This run uses the IHP SG13G2 PDK with a modified .lib file. The gates' delay, capacitance and power values were changed, so the results differ from those of the original IHP SG13G2. The other PDK files (.lef, .gds, wire RC) are unchanged.

### src/rtl/cache_bus_arbiter_if.sv
// rtl/cache_bus_arbiter_if.sv - cache/bus request-response signal bundle for the line arbiter
// Purpose: carries the I-cache, D-cache and system-bus handshakes of cache_bus_arbiter.
// Ports (modports):
//   slave  - the arbiter view: takes cache requests and bus responses, drives acks,
//            cache responses and the forwarded bus request.
//   master - the environment view (caches plus bus), the mirror of slave.
interface cache_bus_arbiter_if #(
    parameter int DATA_WIDTH = 64,
    parameter int TAG_WIDTH  = 13
);
    logic [DATA_WIDTH-1:0] i_req,  d_req,  bus_req;
    logic [TAG_WIDTH-1:0]  i_reqtag, d_reqtag, bus_reqtag;
    logic                  i_reqcyc, d_reqcyc, bus_reqcyc;
    logic                  i_reqack, d_reqack, bus_reqack;
    logic [DATA_WIDTH-1:0] i_resp, d_resp, bus_resp;
    logic [TAG_WIDTH-1:0]  i_resptag, d_resptag, bus_resptag;
    logic                  i_respcyc, d_respcyc, bus_respcyc;
    logic                  i_respack, d_respack, bus_respack;

    modport slave (
        input  i_req, i_reqtag, i_reqcyc, i_respack,
        input  d_req, d_reqtag, d_reqcyc, d_respack,
        output i_reqack, i_resp, i_resptag, i_respcyc,
        output d_reqack, d_resp, d_resptag, d_respcyc,
        output bus_req, bus_reqtag, bus_reqcyc, bus_respack,
        input  bus_reqack, bus_resp, bus_resptag, bus_respcyc
    );

    modport master (
        output i_req, i_reqtag, i_reqcyc, i_respack,
        output d_req, d_reqtag, d_reqcyc, d_respack,
        input  i_reqack, i_resp, i_resptag, i_respcyc,
        input  d_reqack, d_resp, d_resptag, d_respcyc,
        input  bus_req, bus_reqtag, bus_reqcyc, bus_respack,
        output bus_reqack, bus_resp, bus_resptag, bus_respcyc
    );
endinterface

### src/rtl/cache_bus_arbiter.sv
// rtl/cache_bus_arbiter.sv - round-robin I/D cache line-request arbiter onto one system bus
// Purpose: grants one cache at a time, forwards its address/write beats to the bus and
//          steers read response beats back to it; one transaction outstanding.
// Ports:
//   clk    - clock
//   reset  - asynchronous active-low reset
//   bus_if - cache_bus_arbiter_if.slave: both cache ports and the system bus port
//   err    - sticky flag: a bus response arrived unexpectedly or with the wrong tag
module cache_bus_arbiter #(
    parameter int DATA_WIDTH = 64,
    parameter int TAG_WIDTH  = 13,
    parameter int BEATS      = 8
) (
    input  logic                 clk,
    input  logic                 reset,
    cache_bus_arbiter_if.slave   bus_if,
    output logic                 err
);
    localparam int CW = (BEATS > 1) ? $clog2(BEATS) : 1;
    localparam logic [CW-1:0] LAST_BEAT = CW'(BEATS - 1);
    localparam logic INSTR = 1'b0;
    localparam logic DATA  = 1'b1;

    typedef enum logic [1:0] {IDLE, ADDR, WDATA, RWAIT} state_t;

    state_t        state, state_d;
    logic          owner, last_grant, rw;
    logic [CW-1:0] beat_cnt;

    logic do_grant, grant_id, grant_rw;
    logic req_hs, resp_hs, beat_adv, spurious, mismatch;
    logic [DATA_WIDTH-1:0] sel_req;
    logic [TAG_WIDTH-1:0]  sel_reqtag;
    logic                  sel_reqcyc, sel_respack;

    always_comb begin
        state_d  = state;
        do_grant = 1'b0;
        grant_id = INSTR;
        grant_rw = 1'b0;
        req_hs   = 1'b0;
        resp_hs  = 1'b0;
        spurious = 1'b0;
        mismatch = 1'b0;

        bus_if.i_reqack    = 1'b0;
        bus_if.d_reqack    = 1'b0;
        bus_if.i_resp      = '0;
        bus_if.d_resp      = '0;
        bus_if.i_resptag   = '0;
        bus_if.d_resptag   = '0;
        bus_if.i_respcyc   = 1'b0;
        bus_if.d_respcyc   = 1'b0;
        bus_if.bus_req     = '0;
        bus_if.bus_reqtag  = '0;
        bus_if.bus_reqcyc  = 1'b0;
        bus_if.bus_respack = 1'b0;

        sel_req     = owner ? bus_if.d_req     : bus_if.i_req;
        sel_reqtag  = owner ? bus_if.d_reqtag  : bus_if.i_reqtag;
        sel_reqcyc  = owner ? bus_if.d_reqcyc  : bus_if.i_reqcyc;
        sel_respack = owner ? bus_if.d_respack : bus_if.i_respack;

        case (state)
            IDLE: begin
                if (bus_if.i_reqcyc || bus_if.d_reqcyc) begin
                    do_grant = 1'b1;
                    // Contention goes to whoever did not win last time.
                    grant_id = (bus_if.i_reqcyc && bus_if.d_reqcyc) ? ~last_grant
                                                                    : bus_if.d_reqcyc;
                    grant_rw = grant_id ? bus_if.d_reqtag[TAG_WIDTH-1]
                                        : bus_if.i_reqtag[TAG_WIDTH-1];
                    state_d  = ADDR;
                end
            end
            ADDR, WDATA: begin
                bus_if.bus_req    = sel_req;
                // Bit 0 names the requester so the response can be checked on return.
                bus_if.bus_reqtag = {sel_reqtag[TAG_WIDTH-1:1], owner};
                bus_if.bus_reqcyc = sel_reqcyc;
                if (owner) bus_if.d_reqack = bus_if.bus_reqack;
                else       bus_if.i_reqack = bus_if.bus_reqack;
                req_hs = sel_reqcyc && bus_if.bus_reqack;
                if (req_hs) begin
                    if (state == ADDR)              state_d = rw ? RWAIT : WDATA;
                    else if (beat_cnt == LAST_BEAT) state_d = IDLE;
                end
            end
            RWAIT: begin
                if (owner) begin
                    bus_if.d_respcyc = bus_if.bus_respcyc;
                    bus_if.d_resp    = bus_if.bus_resp;
                    bus_if.d_resptag = bus_if.bus_resptag;
                end else begin
                    bus_if.i_respcyc = bus_if.bus_respcyc;
                    bus_if.i_resp    = bus_if.bus_resp;
                    bus_if.i_resptag = bus_if.bus_resptag;
                end
                bus_if.bus_respack = sel_respack;
                resp_hs  = bus_if.bus_respcyc && sel_respack;
                mismatch = bus_if.bus_respcyc && (bus_if.bus_resptag[0] != owner);
                if (resp_hs && beat_cnt == LAST_BEAT) state_d = IDLE;
            end
            default: state_d = IDLE;
        endcase

        // Nobody is waiting for a response outside RWAIT: swallow it so the bus cannot hang.
        if (state != RWAIT && bus_if.bus_respcyc) begin
            bus_if.bus_respack = 1'b1;
            spurious           = 1'b1;
        end

        beat_adv = (state == WDATA && req_hs) || (state == RWAIT && resp_hs);
    end

    always_ff @(posedge clk or negedge reset) begin
        if (!reset) begin
            state      <= IDLE;
            owner      <= INSTR;
            last_grant <= DATA;
            rw         <= 1'b0;
            beat_cnt   <= '0;
            err        <= 1'b0;
        end else begin
            state <= state_d;
            if (do_grant) begin
                owner <= grant_id;
                rw    <= grant_rw;
            end
            if (state == ADDR && req_hs) begin
                last_grant <= owner;
                beat_cnt   <= '0;
            end else if (beat_adv) begin
                beat_cnt <= (beat_cnt == LAST_BEAT) ? '0 : beat_cnt + 1'b1;
            end
            if (spurious || mismatch) err <= 1'b1;
        end
    end
endmodule
### src/flat_wrapper.sv
// flat-port wrapper written by rule: the top's interface ports become plain ports
module cache_bus_arbiter_flat 
#(
    parameter int DATA_WIDTH = 64,
    parameter int TAG_WIDTH  = 13,
    parameter int BEATS      = 8
)
  (clk, reset, err, bus_if_i_req, bus_if_i_reqtag, bus_if_i_reqcyc, bus_if_i_respack, bus_if_d_req, bus_if_d_reqtag, bus_if_d_reqcyc, bus_if_d_respack, bus_if_i_reqack, bus_if_i_resp, bus_if_i_resptag, bus_if_i_respcyc, bus_if_d_reqack, bus_if_d_resp, bus_if_d_resptag, bus_if_d_respcyc, bus_if_bus_req, bus_if_bus_reqtag, bus_if_bus_reqcyc, bus_if_bus_respack, bus_if_bus_reqack, bus_if_bus_resp, bus_if_bus_resptag, bus_if_bus_respcyc);
  cache_bus_arbiter_if #(.DATA_WIDTH(DATA_WIDTH), .TAG_WIDTH(TAG_WIDTH)) bus_if_i ();
  input  logic clk;
  input  logic reset;
  output logic err;
  input wire logic [$bits(bus_if_i.i_req)-1:0] bus_if_i_req;
  input wire logic [$bits(bus_if_i.i_reqtag)-1:0] bus_if_i_reqtag;
  input wire logic [$bits(bus_if_i.i_reqcyc)-1:0] bus_if_i_reqcyc;
  input wire logic [$bits(bus_if_i.i_respack)-1:0] bus_if_i_respack;
  input wire logic [$bits(bus_if_i.d_req)-1:0] bus_if_d_req;
  input wire logic [$bits(bus_if_i.d_reqtag)-1:0] bus_if_d_reqtag;
  input wire logic [$bits(bus_if_i.d_reqcyc)-1:0] bus_if_d_reqcyc;
  input wire logic [$bits(bus_if_i.d_respack)-1:0] bus_if_d_respack;
  output wire logic [$bits(bus_if_i.i_reqack)-1:0] bus_if_i_reqack;
  output wire logic [$bits(bus_if_i.i_resp)-1:0] bus_if_i_resp;
  output wire logic [$bits(bus_if_i.i_resptag)-1:0] bus_if_i_resptag;
  output wire logic [$bits(bus_if_i.i_respcyc)-1:0] bus_if_i_respcyc;
  output wire logic [$bits(bus_if_i.d_reqack)-1:0] bus_if_d_reqack;
  output wire logic [$bits(bus_if_i.d_resp)-1:0] bus_if_d_resp;
  output wire logic [$bits(bus_if_i.d_resptag)-1:0] bus_if_d_resptag;
  output wire logic [$bits(bus_if_i.d_respcyc)-1:0] bus_if_d_respcyc;
  output wire logic [$bits(bus_if_i.bus_req)-1:0] bus_if_bus_req;
  output wire logic [$bits(bus_if_i.bus_reqtag)-1:0] bus_if_bus_reqtag;
  output wire logic [$bits(bus_if_i.bus_reqcyc)-1:0] bus_if_bus_reqcyc;
  output wire logic [$bits(bus_if_i.bus_respack)-1:0] bus_if_bus_respack;
  input wire logic [$bits(bus_if_i.bus_reqack)-1:0] bus_if_bus_reqack;
  input wire logic [$bits(bus_if_i.bus_resp)-1:0] bus_if_bus_resp;
  input wire logic [$bits(bus_if_i.bus_resptag)-1:0] bus_if_bus_resptag;
  input wire logic [$bits(bus_if_i.bus_respcyc)-1:0] bus_if_bus_respcyc;
  assign bus_if_i.i_req = bus_if_i_req;
  assign bus_if_i.i_reqtag = bus_if_i_reqtag;
  assign bus_if_i.i_reqcyc = bus_if_i_reqcyc;
  assign bus_if_i.i_respack = bus_if_i_respack;
  assign bus_if_i.d_req = bus_if_d_req;
  assign bus_if_i.d_reqtag = bus_if_d_reqtag;
  assign bus_if_i.d_reqcyc = bus_if_d_reqcyc;
  assign bus_if_i.d_respack = bus_if_d_respack;
  assign bus_if_i_reqack = bus_if_i.i_reqack;
  assign bus_if_i_resp = bus_if_i.i_resp;
  assign bus_if_i_resptag = bus_if_i.i_resptag;
  assign bus_if_i_respcyc = bus_if_i.i_respcyc;
  assign bus_if_d_reqack = bus_if_i.d_reqack;
  assign bus_if_d_resp = bus_if_i.d_resp;
  assign bus_if_d_resptag = bus_if_i.d_resptag;
  assign bus_if_d_respcyc = bus_if_i.d_respcyc;
  assign bus_if_bus_req = bus_if_i.bus_req;
  assign bus_if_bus_reqtag = bus_if_i.bus_reqtag;
  assign bus_if_bus_reqcyc = bus_if_i.bus_reqcyc;
  assign bus_if_bus_respack = bus_if_i.bus_respack;
  assign bus_if_i.bus_reqack = bus_if_bus_reqack;
  assign bus_if_i.bus_resp = bus_if_bus_resp;
  assign bus_if_i.bus_resptag = bus_if_bus_resptag;
  assign bus_if_i.bus_respcyc = bus_if_bus_respcyc;
  cache_bus_arbiter #(.DATA_WIDTH(DATA_WIDTH), .TAG_WIDTH(TAG_WIDTH), .BEATS(BEATS)) u_core (.clk(clk), .reset(reset), .bus_if(bus_if_i), .err(err));
endmodule
### config.mk
export PLATFORM = ihp-sg13g2
export DESIGN_NAME = cache_bus_arbiter_flat
export DESIGN_NICKNAME = d
export VERILOG_FILES = /design/src/rtl/cache_bus_arbiter_if.sv /design/src/rtl/cache_bus_arbiter.sv /design/src/flat_wrapper.sv
export SDC_FILE = /design/constraint.sdc
export NUM_CORES = 1
export LEC_CHECK = 0
export BUFFER_PORTS_ARGS = -buffer_cell sg13g2_buf_2
export CAP_MARGIN = 20
export CORE_ASPECT_RATIO = 0.75
export CORE_MARGIN = 20
export CORE_UTILIZATION = 30
export DETAILED_ROUTE_END_ITERATION = 10
export LIB_FILES = /design/modified/sg13g2_stdcell_typ_1p20V_25C.lib
export PLACE_DENSITY = 0.79
export SLEW_MARGIN = 20
export SYNTH_ARGS = -nofsm -noshare
export SYNTH_HDL_FRONTEND = slang
export SYNTH_SLANG_ARGS = --single-unit
### constraint.sdc
create_clock -name clk -period 1.7 [get_ports clk]
set_input_delay 0.255 -clock clk [delete_from_list [all_inputs] [get_ports clk]]
set_output_delay 0.255 -clock clk [all_outputs]
set_load 0.05 [all_outputs]
### ihp-sg13g2_excerpts/config.mk
# Some lines of ihp-sg13g2/config.mk
# A value set with ?= is a default, which the design's own settings replace.
export DONT_USE_CELLS += \
sg13g2_lgcp_1 \
sg13g2_sighold \
sg13g2_slgcp_1 \
sg13g2_dfrbp_2
export MIN_ROUTING_LAYER    ?= Metal2
export MAX_ROUTING_LAYER    ?= Metal5
### ihp-sg13g2_excerpts/tech.lef
# Some lines of ihp-sg13g2/lef/sg13g2_tech.lef
LAYER Metal2
  TYPE ROUTING ;
  DIRECTION VERTICAL ;
  PITCH 0.48 ;
  WIDTH 0.20 ;
END Metal2
LAYER Metal3
  TYPE ROUTING ;
  DIRECTION HORIZONTAL ;
  PITCH 0.42 ;
  WIDTH 0.20 ;
END Metal3
LAYER Metal4
  TYPE ROUTING ;
  DIRECTION VERTICAL ;
  PITCH 0.48 ;
  WIDTH 0.20 ;
END Metal4
LAYER Metal5
  TYPE ROUTING ;
  DIRECTION HORIZONTAL ;
  PITCH 0.42 ;
  WIDTH 0.20 ;
END Metal5
# Some lines of ihp-sg13g2/lef/sg13g2_stdcell.lef
SITE CoreSite
  CLASS CORE ;
  SIZE 0.48 BY 3.78 ;
END CoreSite
### ihp-sg13g2_excerpts/setRC.tcl
# Some lines of ihp-sg13g2/setRC.tcl
# kohm/um and pF/um, for estimates until the routed wires are extracted.
set_layer_rc -layer Metal2 -resistance 2.53519E-03 -capacitance 1.69121E-04
set_layer_rc -layer Metal3 -resistance 1.54329E-03 -capacitance 1.82832E-04
set_layer_rc -layer Metal4 -resistance 6.31424E-04 -capacitance 1.66454E-04
set_layer_rc -layer Metal5 -resistance 6.84051E-04 -capacitance 8.57431E-05
set_wire_rc -signal -resistance 2.07259E-03 -capacitance 1.73072E-04
set_wire_rc -clock -resistance 2.48603E-03 -capacitance 1.44812E-04
### ihp-sg13g2_excerpts/modified/cells.lib
/* modified .lib (not the original values) */
/* Excerpt of the modified library that the flow read. It holds, for a selection of cell families,
   the type with the most total area after synthesis of run 1. Some cells of the worst setup path
   after synthesis of run 1 are included. Some of that path's arcs have their delay table, with only
   the index points near the path's slews and loads. The other tables are samples, cut to their
   first index points. Everything else is left out. */
/* /design/modified/sg13g2_stdcell_typ_1p20V_25C.lib (modified) */
library (sg13g2_stdcell_typ_1p20V_25C) {
  delay_model : table_lookup;
  capacitive_load_unit (1,pf);
  leakage_power_unit : "1pW";
  time_unit : "1ns";
  voltage_unit : "1V";
  input_threshold_pct_fall : 50;
  input_threshold_pct_rise : 50;
  nom_voltage : 1.2;
  output_threshold_pct_fall : 50;
  output_threshold_pct_rise : 50;
  slew_lower_threshold_pct_fall : 20;
  slew_lower_threshold_pct_rise : 20;
  slew_upper_threshold_pct_fall : 80;
  slew_upper_threshold_pct_rise : 80;
  power_lut_template (POWER_7x7ds1) {
    variable_1 : input_transition_time;
    variable_2 : total_output_net_capacitance;
  }
  lu_table_template (TIMING_DELAY_7x7ds1) {
    variable_1 : input_net_transition;
    variable_2 : total_output_net_capacitance;
  }
  cell (sg13g2_a21oi_1) {
    area : 9.072;
    cell_leakage_power : 100.74;
    pin (Y) {
      direction : "output";
      function : "!((A1*A2)+B1)";
      timing () {
        related_pin : "A1";
        timing_sense : negative_unate;
        timing_type : combinational;
        cell_rise (TIMING_DELAY_7x7ds1) {
          index_1 ("0.0186, 0.0966");
          index_2 ("0.001, 0.0234");
          values ( \
            "0.0304916, 0.116157", \
            "0.0472211, 0.137255" \
          );
        }
      }
      internal_power () {
        related_pin : "B1";
        rise_power (POWER_7x7ds1) {
          index_1 ("0.0186, 0.0966, 0.174");
          index_2 ("0.001, 0.0234, 0.039");
          values ( \
            "0.00189611, 0.00227442, 0.00223953", \
            "0.00184585, 0.00206401, 0.00210462", \
            "0.00197606, 0.00199928, 0.00204959" \
          );
        }
      }
    }
    pin (A1) {
      direction : "input";
      capacitance : 0.00418935;
    }
    pin (A2) {
      direction : "input";
      capacitance : 0.00423879;
    }
    pin (B1) {
      direction : "input";
      capacitance : 0.00400082;
    }
  }
  cell (sg13g2_and2_1) {
    area : 9.072;
    cell_leakage_power : 260.083;
    pin (X) {
      direction : "output";
      function : "(A*B)";
      timing () {
        related_pin : "B";
        timing_sense : positive_unate;
        timing_type : combinational;
        cell_rise (TIMING_DELAY_7x7ds1) {
          index_1 ("0.3294, 0.6408, 1.263");
          index_2 ("0.039, 0.0648, 0.108");
          values ( \
            "0.254028, 0.321458, 0.434161", \
            "0.299995, 0.367349, 0.479549", \
            "0.365235, 0.43251, 0.544523" \
          );
        }
      }
      internal_power () {
        related_pin : "B";
        rise_power (POWER_7x7ds1) {
          index_1 ("0.0186, 0.0966, 0.174");
          index_2 ("0.001, 0.0234");
          values ( \
            "0.00977392, 0.0102773", \
            "0.00946556, 0.0099162", \
            "0.00940939, 0.00978503" \
          );
        }
      }
    }
    pin (A) {
      direction : "input";
      capacitance : 0.00284767;
    }
    pin (B) {
      direction : "input";
      capacitance : 0.00284045;
    }
  }
  cell (sg13g2_buf_2) {
    area : 9.072;
    pin (X) {
      direction : "output";
      function : "A";
      timing () {
        related_pin : "A";
        timing_sense : positive_unate;
        timing_type : combinational;
        cell_rise (TIMING_DELAY_7x7ds1) {
          index_1 ("0.0186, 0.0966");
          index_2 ("0.001, 0.0468");
          values ( \
            "0.0560683, 0.126202", \
            "0.0935084, 0.164723" \
          );
        }
      }
    }
    pin (A) {
      direction : "input";
      capacitance : 0.00285499;
    }
  }
  cell (sg13g2_buf_8) {
    area : 23.5872;
    cell_leakage_power : 1267.62;
    pin (X) {
      direction : "output";
      function : "A";
      timing () {
        related_pin : "A";
        timing_sense : positive_unate;
        timing_type : combinational;
        cell_rise (TIMING_DELAY_7x7ds1) {
          index_1 ("0.0186, 0.0966");
          index_2 ("0.001, 0.1872");
          values ( \
            "0.0558704, 0.128711", \
            "0.0936785, 0.167695" \
          );
        }
      }
    }
    pin (A) {
      direction : "input";
      capacitance : 0.0093367;
    }
  }
  cell (sg13g2_dfrbpq_1) {
    area : 48.9888;
    cell_leakage_power : 444.149;
    pin (Q) {
      direction : "output";
      function : "IQ";
      timing () {
        related_pin : "CLK";
        timing_sense : non_unate;
        timing_type : rising_edge;
        cell_rise (TIMING_DELAY_7x7ds1) {
          index_1 ("0.0186, 0.0966, 0.174");
          index_2 ("0.001, 0.0234, 0.039");
          values ( \
            "0.196953, 0.279161, 0.333739", \
            "0.244293, 0.327225, 0.381949", \
            "0.276636, 0.359415, 0.414125" \
          );
        }
      }
    }
    pin (CLK) {
      direction : "input";
      capacitance : 0.00310204;
    }
    pin (D) {
      direction : "input";
      capacitance : 0.00158997;
    }
    pin (RESET_B) {
      direction : "input";
      capacitance : 0.00569706;
    }
    ff (IQ,IQN) {
      clear : "RESET_B'";
      clocked_on : "CLK";
      next_state : "D";
    }
  }
  cell (sg13g2_inv_1) {
    area : 5.4432;
    cell_leakage_power : 61.7431;
    pin (Y) {
      direction : "output";
      function : "!(A)";
      timing () {
        related_pin : "A";
        timing_sense : negative_unate;
        timing_type : combinational;
        cell_rise (TIMING_DELAY_7x7ds1) {
          index_1 ("0.0186, 0.0966");
          index_2 ("0.001, 0.0234");
          values ( \
            "0.0197421, 0.081501", \
            "0.0382401, 0.122284" \
          );
        }
      }
    }
    pin (A) {
      direction : "input";
      capacitance : 0.00283878;
    }
  }
  cell (sg13g2_mux2_1) {
    area : 18.144;
    cell_leakage_power : 243.876;
    pin (X) {
      direction : "output";
      function : "(!S*A0)+(S*A1)";
      timing () {
        related_pin : "A0";
        timing_sense : positive_unate;
        timing_type : combinational;
        cell_rise (TIMING_DELAY_7x7ds1) {
          index_1 ("0.0186, 0.0966");
          index_2 ("0.001, 0.0234, 0.039");
          values ( \
            "0.0707639, 0.134018, 0.173778", \
            "0.102573, 0.166126, 0.205972" \
          );
        }
      }
    }
    pin (A0) {
      direction : "input";
      capacitance : 0.00269713;
    }
    pin (A1) {
      direction : "input";
      capacitance : 0.00279807;
    }
    pin (S) {
      direction : "input";
      capacitance : 0.0048988;
    }
  }
  cell (sg13g2_nand2b_1) {
    area : 9.072;
    cell_leakage_power : 153.055;
    pin (Y) {
      direction : "output";
      function : "!(!A_N*B)";
      timing () {
        related_pin : "A_N";
        timing_sense : positive_unate;
        timing_type : combinational;
        cell_rise (TIMING_DELAY_7x7ds1) {
          index_1 ("0.0186, 0.0966");
          index_2 ("0.001, 0.0234");
          values ( \
            "0.0510481, 0.115212", \
            "0.0837323, 0.148455" \
          );
        }
      }
      internal_power () {
        related_pin : "B";
        rise_power (POWER_7x7ds1) {
          index_1 ("0.0186, 0.0966, 0.174");
          index_2 ("0.001, 0.0234, 0.039");
          values ( \
            "0.0029334, 0.00315324, 0.00311563", \
            "0.00272568, 0.00296385, 0.00299854", \
            "0.00291289, 0.00287722, 0.00292977" \
          );
        }
      }
    }
    pin (A_N) {
      direction : "input";
      capacitance : 0.00266819;
    }
    pin (B) {
      direction : "input";
      capacitance : 0.00360019;
    }
  }
  cell (sg13g2_nor2b_1) {
    area : 9.072;
    cell_leakage_power : 171.941;
    pin (Y) {
      direction : "output";
      function : "!(A+!B_N)";
      timing () {
        related_pin : "B_N";
        timing_sense : positive_unate;
        timing_type : combinational;
        cell_rise (TIMING_DELAY_7x7ds1) {
          index_1 ("0.0186, 0.0966");
          index_2 ("0.0234, 0.039, 0.0648, 0.108");
          values ( \
            "0.197103, 0.284204, 0.428121, 0.669237", \
            "0.229875, 0.317244, 0.461307, 0.702395" \
          );
        }
      }
    }
    pin (A) {
      direction : "input";
      capacitance : 0.00344971;
    }
    pin (B_N) {
      direction : "input";
      capacitance : 0.0026738;
    }
  }
  cell (sg13g2_o21ai_1) {
    area : 9.072;
    cell_leakage_power : 145.636;
    pin (Y) {
      direction : "output";
      function : "!((A1+A2)*B1)";
      timing () {
        related_pin : "A1";
        timing_sense : negative_unate;
        timing_type : combinational;
        cell_rise (TIMING_DELAY_7x7ds1) {
          index_1 ("0.0186, 0.0966");
          index_2 ("0.001, 0.0234, 0.039");
          values ( \
            "0.0808782, 0.270589, 0.400491", \
            "0.115371, 0.309799, 0.440043" \
          );
        }
      }
    }
    pin (A1) {
      direction : "input";
      capacitance : 0.00370871;
    }
    pin (A2) {
      direction : "input";
      capacitance : 0.00367466;
    }
    pin (B1) {
      direction : "input";
      capacitance : 0.00353059;
    }
  }
  cell (sg13g2_or3_1) {
    area : 12.7008;
    cell_leakage_power : 114.608;
    pin (X) {
      direction : "output";
      function : "(A+B+C)";
      timing () {
        related_pin : "A";
        timing_sense : positive_unate;
        timing_type : combinational;
        cell_rise (TIMING_DELAY_7x7ds1) {
          index_1 ("0.0186, 0.0966, 0.174");
          index_2 ("0.001, 0.0234, 0.039");
          values ( \
            "0.0806955, 0.165246, 0.219884", \
            "0.131802, 0.216846, 0.271434", \
            "0.166549, 0.252958, 0.307497" \
          );
        }
      }
    }
    pin (A) {
      direction : "input";
      capacitance : 0.00241263;
    }
    pin (B) {
      direction : "input";
      capacitance : 0.0023507;
    }
    pin (C) {
      direction : "input";
      capacitance : 0.00223486;
    }
  }
  cell (sg13g2_xnor2_1) {
    area : 14.5152;
    cell_leakage_power : 241.511;
    pin (Y) {
      direction : "output";
      function : "!(A^B)";
      timing () {
        related_pin : "A";
        timing_sense : non_unate;
        timing_type : combinational;
        cell_rise (TIMING_DELAY_7x7ds1) {
          index_1 ("0.0186, 0.0966, 0.174");
          index_2 ("0.001, 0.0234, 0.039");
          values ( \
            "0.0380773, 0.13049, 0.193443", \
            "0.0573565, 0.153008, 0.216215", \
            "0.069333, 0.172457, 0.23621" \
          );
        }
      }
    }
    pin (A) {
      direction : "input";
      capacitance : 0.00781429;
    }
    pin (B) {
      direction : "input";
      capacitance : 0.00707275;
    }
  }
}
# results with the modified .lib
The excerpt's cells in the synthesized netlist of run 1 --
Instances and area:
- and2_1 | count 160, area 1451.5 um2
- nand2b_1 | count 80, area 725.8 um2
- a21oi_1 | count 79, area 716.7 um2
- dfrbpq_1 | count 9, area 440.9 um2
- buf_8 | count 9, area 212.3 um2
- buf_2 | count 21, area 190.5 um2
- mux2_1 | count 4, area 72.6 um2
- o21ai_1 | count 7, area 63.5 um2
- nor2b_1 | count 5, area 45.4 um2
- inv_1 | count 7, area 38.1 um2
- xnor2_1 | count 1, area 14.5 um2
- or3_1 | count 1, area 12.7 um2
- other types (15) | count 114, area 923.5 um2
- all cells | count 497, area 4907.9 um2

Slew, load and delay along the worst setup path after synthesis of run 1 --
No wires, ideal clock.
Start of the path: path kind reg2out, launch clock arrival 0.0000 ns
Arc by arc:
- dfrbpq_1 | arc CLK -> Q, edges rise -> rise, input slew 0.0000 ns, load capacitance 0.0095 pF, cell delay 0.2168 ns
- buf_8 | arc A -> X, edges rise -> rise, input slew 0.0627 ns, load capacitance 0.0359 pF, cell delay 0.0910 ns
- buf_2 | arc A -> X, edges rise -> rise, input slew 0.0331 ns, load capacitance 0.0292 pF, cell delay 0.1063 ns
- nor2b_1 | arc B_N -> Y, edges rise -> rise, input slew 0.0701 ns, load capacitance 0.0529 pF, cell delay 0.3836 ns
- and2_1 | arc B -> X, edges rise -> rise, input slew 0.4315 ns, load capacitance 0.0500 pF, cell delay 0.2978 ns
End of the path: data arrival time 1.0955 ns, required time 1.4450 ns, setup slack 0.3495 ns

# results with the modified .lib
==> impl_results.md, run 1 <==
* Status: finished, final reports clean
* Yosys warns at 1
* Hold Path End: u_core.beat_cnt[2]$_DFFE_PN0P_
* R2R Setup Slk at 0.38 ns
* Ranking of synthesized cells by area: and2_1 (30%), nand2b_1 (15%), a21oi_1 (15%)
* Layout cell share with drive strength beyond 1 at 0.5015
* Largest family of logic cells by synthesized area: simple AND/OR/NAND/NOR gates
* Remaining routing DRC violations at 0
* PD cells at 1049 mW/mm²
* Final setup fails at 0
* Slew HR at 0.8919
* Crit end category: primary output
* RSZ-0062 raised after global routing: false
* Top cell type's share of synthesized area at 0.2958
* Post-Syn Nets at 736
* FMAX at 632.7 MHz
* Arrival @ worst endpoint at 1.33 ns
* Share of power burned in combinational logic at 0.931
* Worst Reg-to-Reg Cells at 5
* Final Max Tran Viols at 0
* Reg power frac at 0.046
* Worst Hold Depth at 2
* P_int at 3.693 mW
* Die H at 150.8 µm
* Hold Crit Class: reg2reg
* Clock Skew at 0.002146 ns
* Max-fanout violation count at 0
* Total CTS buffers at 3
* Vias in the first global route at 4,950
* WL per Instance at 29.03 µm
* Clock latency on the worst-skew pair at 0.13 ns
* Dpl hpwl at 26,970 µm
* Core Rows at 28
* Hold_ws at 0.3481 ns
* DRT Pass-1 Iters at 4
* Post-Syn Area at 0.004908 mm²
* IO Pins at 477
* Root Driver: buf_8
* Maxcap violations at 0
* Worst slew pin tran at 0.2710 ns
* Clock Sinks at 9
* Global Route Usage Sum at 0.1290
* Simple-gate area share of the yosys netlist at 0.5922
* CTS tree: built
* Pin count of the biggest net entering global routing at 9
* Sequential share of the synthesized area at 0.08984
* Filler cell count at 954
* First-pass GRT wire length at 39,690 µm
* Synth cell count leaders: and2_1 (160), nand2b_1 (80), a21oi_1 (79), nand2_1 (79), buf_2 (21)
* Switching Power at 6.227 mW
* Via/cell ratio at 4.864
* Antenna violations before repair at 0
* Total gr overflow at 0
* IO buf count at 474
* Synthesized area per cell at 9.875 µm²
* Die width at 187.7 µm
* Sw frac at 0.6277
* Post-synth cell types at 27
* Area leader, netlist: and2_1
* Die Area at 0.02830 mm²
* Clk pwr share at 0.023
* Cts hold-fix bufs at 0
* Post_cts resized at 0
* TAP cells at 0
* Crit start category: flop
* Nets at 1,251
* Setup Fix Bufs, Post-CTS at 0
* Ys flop type: dfrbpq_1
* Leak pwr at 527.6 nW
* Area growth syn-to-layout at 92.75%
* DRT antenna net count at 0
* Crit Path Class: reg2out
* Synth Register Bits at 9
* Setup tns final at 0 ns
* Via count at 4,918
* 1st-iter DRT viols at 201
* VDD IR max at 33.69 mV
* CP required at 1.44 ns
* Complex-gate fraction of the synthesized area at 0.1723
* CORE AREA at 0.01560 mm²
* Min Tclk post-route at 1.581 ns
* Reg-to-Reg Start: u_core.owner$_DFFE_PN0P_
* CTS clk-pin slew, worst paths at 0.03 ns
* Antenna diodes at 0
* Cells after Synth at 497
* Worst Min Path Start: u_core.beat_cnt[2]$_DFFE_PN0P_
* Final period util at 0.9297
* Final Hold Violating Endpoints at 0
* Most common cell in the netlist: and2_1
* Final Wtd Congestion at 0.7375
* Xor-xnor portion of the synthesized cell area at 0.005915
* Core Util, Final at 0.6066
* Mux cell area share after synthesis at 0.01885
* R2r endpoint: u_core.last_grant$_DFFE_PN1P_
* Final wirelength at 29,350 µm
* Max Fanout on Critical Path at 8
* # H-tree levels at 1
* Initial Util at 0.3147
* Max Root-Sink Buffers at 2
-- state kept, by name, summed over array words and instances (netlist names) --
register / count
u_core.beat_cnt: 3
u_core.state: 2
u_core.owner: 1
u_core.last_grant: 1
u_core.rw: 1
u_core.err: 1
-- per-layer routing --
| metal | vias to the layer above | track usage | routed length (µm) |
|---|---|---|---|
| Metal1 | 2596 | - | - |
| Metal2 | 2231 | 0.3323 | 16500 |
| Metal3 | 91 | 0.2004 | 12260 |
| Metal4 | 0 | 0.002481 | 581 |
| Metal5 | - | 0 | 0 |
-- through the flow --
stage	power, mW	worst slack (ns)	cells	cell area (µm²)
floorplan	6.872	0.3495	497	4908
global placement	9.614	0.2579	1005	9366
detailed placement	9.664	0.2428	1005	9366
global route	10.36	0.02357	1011	9460
finish	9.921	0.1195	1011	9460
CTS	9.913	0.09400	1009	9446
-- cells in the final DEF (no fill, tap or decap), types with 2 or more instances in the layout --
cell      synthesis  layout
a21oi_1          79      79
a221oi_1          3       3
a22oi_1           2       2
and2_1          160     160
buf_1            15      58
buf_2            21     493
buf_4             3       5
buf_8             9       6
dfrbpq_1          9       9
inv_1             7       7
mux2_1            4       4
nand2_1          79      79
nand2b_1         80      80
nand3_1           2       2
nor2b_1           5       5
nor3_1            2       2
o21ai_1           7       7
-- critical path, cell delays in order (launching register included) --
cell and delay (ns):
dfrbpq_1 0.34, buf_2 0.16, buf_8 0.10, buf_1 0.14, buf_1 0.16, nand2_1 0.07, a21oi_1 0.06, buf_2 0.15
-- cell families (layout without fill, tap and decap cells) --
kind of cell	count (synthesis)	after routing
muxes	5	5
AOI/OAI and AO/OA	91	91
DFF	9	9
and+or+nand+nor	335	335
buffers and inverters	55	569
xor gates and xnor gates	2	2
-- how the worst max path moves through the flow --
| stage | from | endpoint | depth (start not counted) | slack [ns] |
|---|---|---|---|---|
| detailed placement | u_core.state[1]$_DFFE_PN0P_ | bus_if_i_resp[13] | 6 | 0.24 |
| finish | u_core.owner$_DFFE_PN0P_ | bus_if_bus_req[16] | 7 | 0.12 |
| global route | u_core.owner$_DFFE_PN0P_ | bus_if_bus_req[16] | 7 | 0.02 |
| floorplan | u_core.owner$_DFFE_PN0P_ | bus_if_d_reqack | 4 | 0.35 |
| CTS | u_core.state[1]$_DFFE_PN0P_ | bus_if_i_resp[13] | 6 | 0.09 |
| global placement | u_core.state[1]$_DFFE_PN0P_ | bus_if_i_resp[13] | 6 | 0.26 |
-- power groups by stage --
stage	Sequential (mW)	Clock (mW)	Combinational [mW]
6_report	0.452	0.232	9.24
5_1_grt	0.463	0.241	9.66
4_1_cts	0.453	0.232	9.23
3_5_place_dp	0.454	0	9.21
3_3_place_gp	0.454	0	9.16
2_1_floorplan	0.422	0	6.45
-- cell type report --
type                       instances  area, µm²  area share
sequential                         9      440.9     0.04661
clock buffer                       4      79.83    0.008439
inverter                           7      38.10    0.004028
multi-input combinational        433       3874      0.4095
timing repair buffer             558       5028      0.5315
No activity file was read; power rests on OpenSTA's default activity.
==> inputs of run 2 (changes only) <==
REMOVE_ABC_BUFFERS = 1   (was default)
# results with the modified .lib
==> impl_results.md, run 2 (same netlist as run 1, synthesis figures left out) <==
* Status: finished, final reports clean (unchanged)
* WL per Instance at 29.76 µm (was 29.03 µm)
* First-pass GRT wire length at 40,190 µm (was 39,690 µm)
* 1st-iter DRT viols at 256 (was 201)
* VDD IR max at 16.06 mV (was 33.69 mV)
* Clock Skew at 0.0007914 ns (was 0.002146 ns)
* Layout cell share with drive strength beyond 1 at 0.4955 (was 0.5015)
* Initial Util at 0.3147 (unchanged)
* Regs by FF count: u_core.beat_cnt: 3 flops, u_core.state: 2 flops (unchanged)
* CTS tree: built (unchanged)
* Final Wtd Congestion at 0.7142 (was 0.7375)
* Most common library cell in the layout ignoring fill and taps: buf_2 (unchanged)
* R2R Setup Slk at 0.45 ns (was 0.38 ns)
* IO Pins at 477 (unchanged)
* RSZ-0062 raised after global routing: false (unchanged)
* Die H at 150.8 µm (unchanged)
* Worst Setup EP: bus_if_d_resptag[6] (was bus_if_bus_req[16])
* Commonest non-fill, non-tap cells in the layout: buf_2 (487), and2_1 (160), nand2b_1 (80) (was buf_2 (493), and2_1 (160), nand2b_1 (80))
* Hold Crit Class: in2async (was reg2reg)
* Worst setup slack after layout at 0.08286 ns (was 0.1195 ns)
* DRT Pass-1 Iters at 5 (was 4)
* Clock latency on the worst-skew pair at 0.13 ns (about the same)
* Crit start category: flop (unchanged)
* Setup Fix Bufs, Post-CTS at 0 (unchanged)
* Total CTS buffers at 3 (unchanged)
* Core Util, Final at 0.6033 (was 0.6066)
* Pin count of the biggest net entering global routing at 9 (unchanged)
* Reg-to-Reg Start: u_core.owner$_DFFE_PN0P_ (unchanged)
* CP required at 1.44 ns (about the same)
* Antenna violations before repair at 0 (unchanged)
* Via count at 4,969 (was 4,918)
* Clock Sinks at 9 (unchanged)
* Nets at 1,247 (was 1,251)
* Max Root-Sink Buffers at 2 (unchanged)
* Design Area, Final at 0.009409 mm² (was 0.009460 mm²)
* Core Rows at 28 (unchanged)
* Antenna diodes at 0 (unchanged)
* Slew HR at 0.8573 (was 0.8919)
* Hold_ws at 0.3287 ns (was 0.3481 ns)
* Final Hold Violating Endpoints at 0 (unchanged)
* Worst Reg-to-Reg Cells at 5 (unchanged)
* Post_cts resized at 0 (unchanged)
* Global Route Usage Sum at 0.1312 (was 0.1290)
* Maxcap violations at 0 (unchanged)
* PD cells at 1056 mW/mm² (was 1049 mW/mm²)
* Post-Place Setup Slack at 0.1526 ns (was 0.2428 ns)
* Dpl hpwl at 27,620 µm (was 26,970 µm)
* Leak pwr at 524.9 nW (was 527.6 nW)
* TAP cells at 0 (unchanged)
* Via/cell ratio at 4.934 (was 4.864)
* Final Max Tran Viols at 0 (unchanged)
* Final wirelength at 29,970 µm (was 29,350 µm)
* Number of flip-flops under the largest register name at 3 (unchanged)
* # H-tree levels at 1 (unchanged)
* CP Launch Point: u_core.state[1]$_DFFE_PN0P_ (was u_core.owner$_DFFE_PN0P_)
* Root Driver: buf_8 (unchanged)
* Die width at 187.7 µm (unchanged)
* DRT antenna net count at 0 (unchanged)
* CTS clk-pin slew, worst paths at 0.03 ns (about the same)
* Final setup fails at 0 (unchanged)
* Crit end category: primary output (unchanged)
* Max Fanout on Critical Path at 8 (unchanged)
* IO buf count at 474 (unchanged)
* Area after DPL at 0.009326 mm² (was 0.009366 mm²)
* Arrival @ worst endpoint at 1.36 ns (was 1.33 ns)
* R2r endpoint: u_core.beat_cnt[2]$_DFFE_PN0P_ (was u_core.last_grant$_DFFE_PN1P_)
* Die Area at 0.02830 mm² (unchanged)
* Min Tclk post-route at 1.617 ns (was 1.581 ns)
* Most flops, register: u_core.beat_cnt (unchanged)
* Remaining routing DRC violations at 0 (unchanged)
* Worst slew pin tran at 0.3577 ns (was 0.2710 ns)
* FMAX at 618.4 MHz (was 632.7 MHz)
* Final period util at 0.9513 (was 0.9297)
* Crit Path Class: reg2out (unchanged)
* Vias in the first global route at 4,882 (was 4,950)
* Max-fanout violation count at 0 (unchanged)
* Cts hold-fix bufs at 0 (unchanged)
* Area growth syn-to-layout at 91.72% (was 92.75%)
* Total gr overflow at 0 (unchanged)
* CORE AREA at 0.01560 mm² (unchanged)
run 2: cell count changes in the layout (fill, tap and decap cells not counted), sizes merged:
cell  before  now
buf      562  558
run 2: layer usage:
layer	vias up	routed length, µm	GRT usage	share of wire
Metal1	2587	-	-	-
Metal2	2271	16020	0.3248	0.53
Metal3	111	13260	0.2125	0.44
Metal4	0	683	0.003639	0.023
Metal5	-	0	0	0
run 2: final cells by class:
type / count / area (µm²)
timing repair buffer: 554 / 4975
clock buffer: 4 / 79.83
inverter: 7 / 38.10
multi-input combinational: 433 / 3874
fill: 969 / 6187
sequential: 9 / 442.7
run 2: through the flow:
step                total power [mW]  std cells  TNS, ns
finish                         9.935       1007        0
global route                   10.37       1007        0
CTS                            9.922       1007        0
detailed placement             9.674       1003        0
global placement               9.622       1002        0
floorplan                      6.306        449  -398.54
run 2: where the power goes:
part           internal (mW)  switching, mW
Clock                  0.165         0.0645
Combinational           3.13           6.11
Sequential             0.389         0.0707
Total                   3.69           6.25
run 2: worst min path at each step:
stage,startpoint,endpoint,cells past startpoint
after floorplan,u_core.beat_cnt[1]$_DFFE_PN0P_,u_core.beat_cnt[1]$_DFFE_PN0P_,2
after global placement,u_core.err$_DFFE_PN0P_,u_core.err$_DFFE_PN0P_,1
after detailed placement,u_core.err$_DFFE_PN0P_,u_core.err$_DFFE_PN0P_,1
after CTS,reset,u_core.beat_cnt[0]$_DFFE_PN0P_,1
after global routing,reset,u_core.beat_cnt[0]$_DFFE_PN0P_,1
final,reset,u_core.beat_cnt[0]$_DFFE_PN0P_,1
run 2: critical path, stage by stage (launching register included):
cell,delay (ns)
dfrbpq_2,0.29
buf_1,0.13
and3_1,0.25
buf_8,0.13
buf_1,0.16
and2_1,0.13
buf_2,0.15
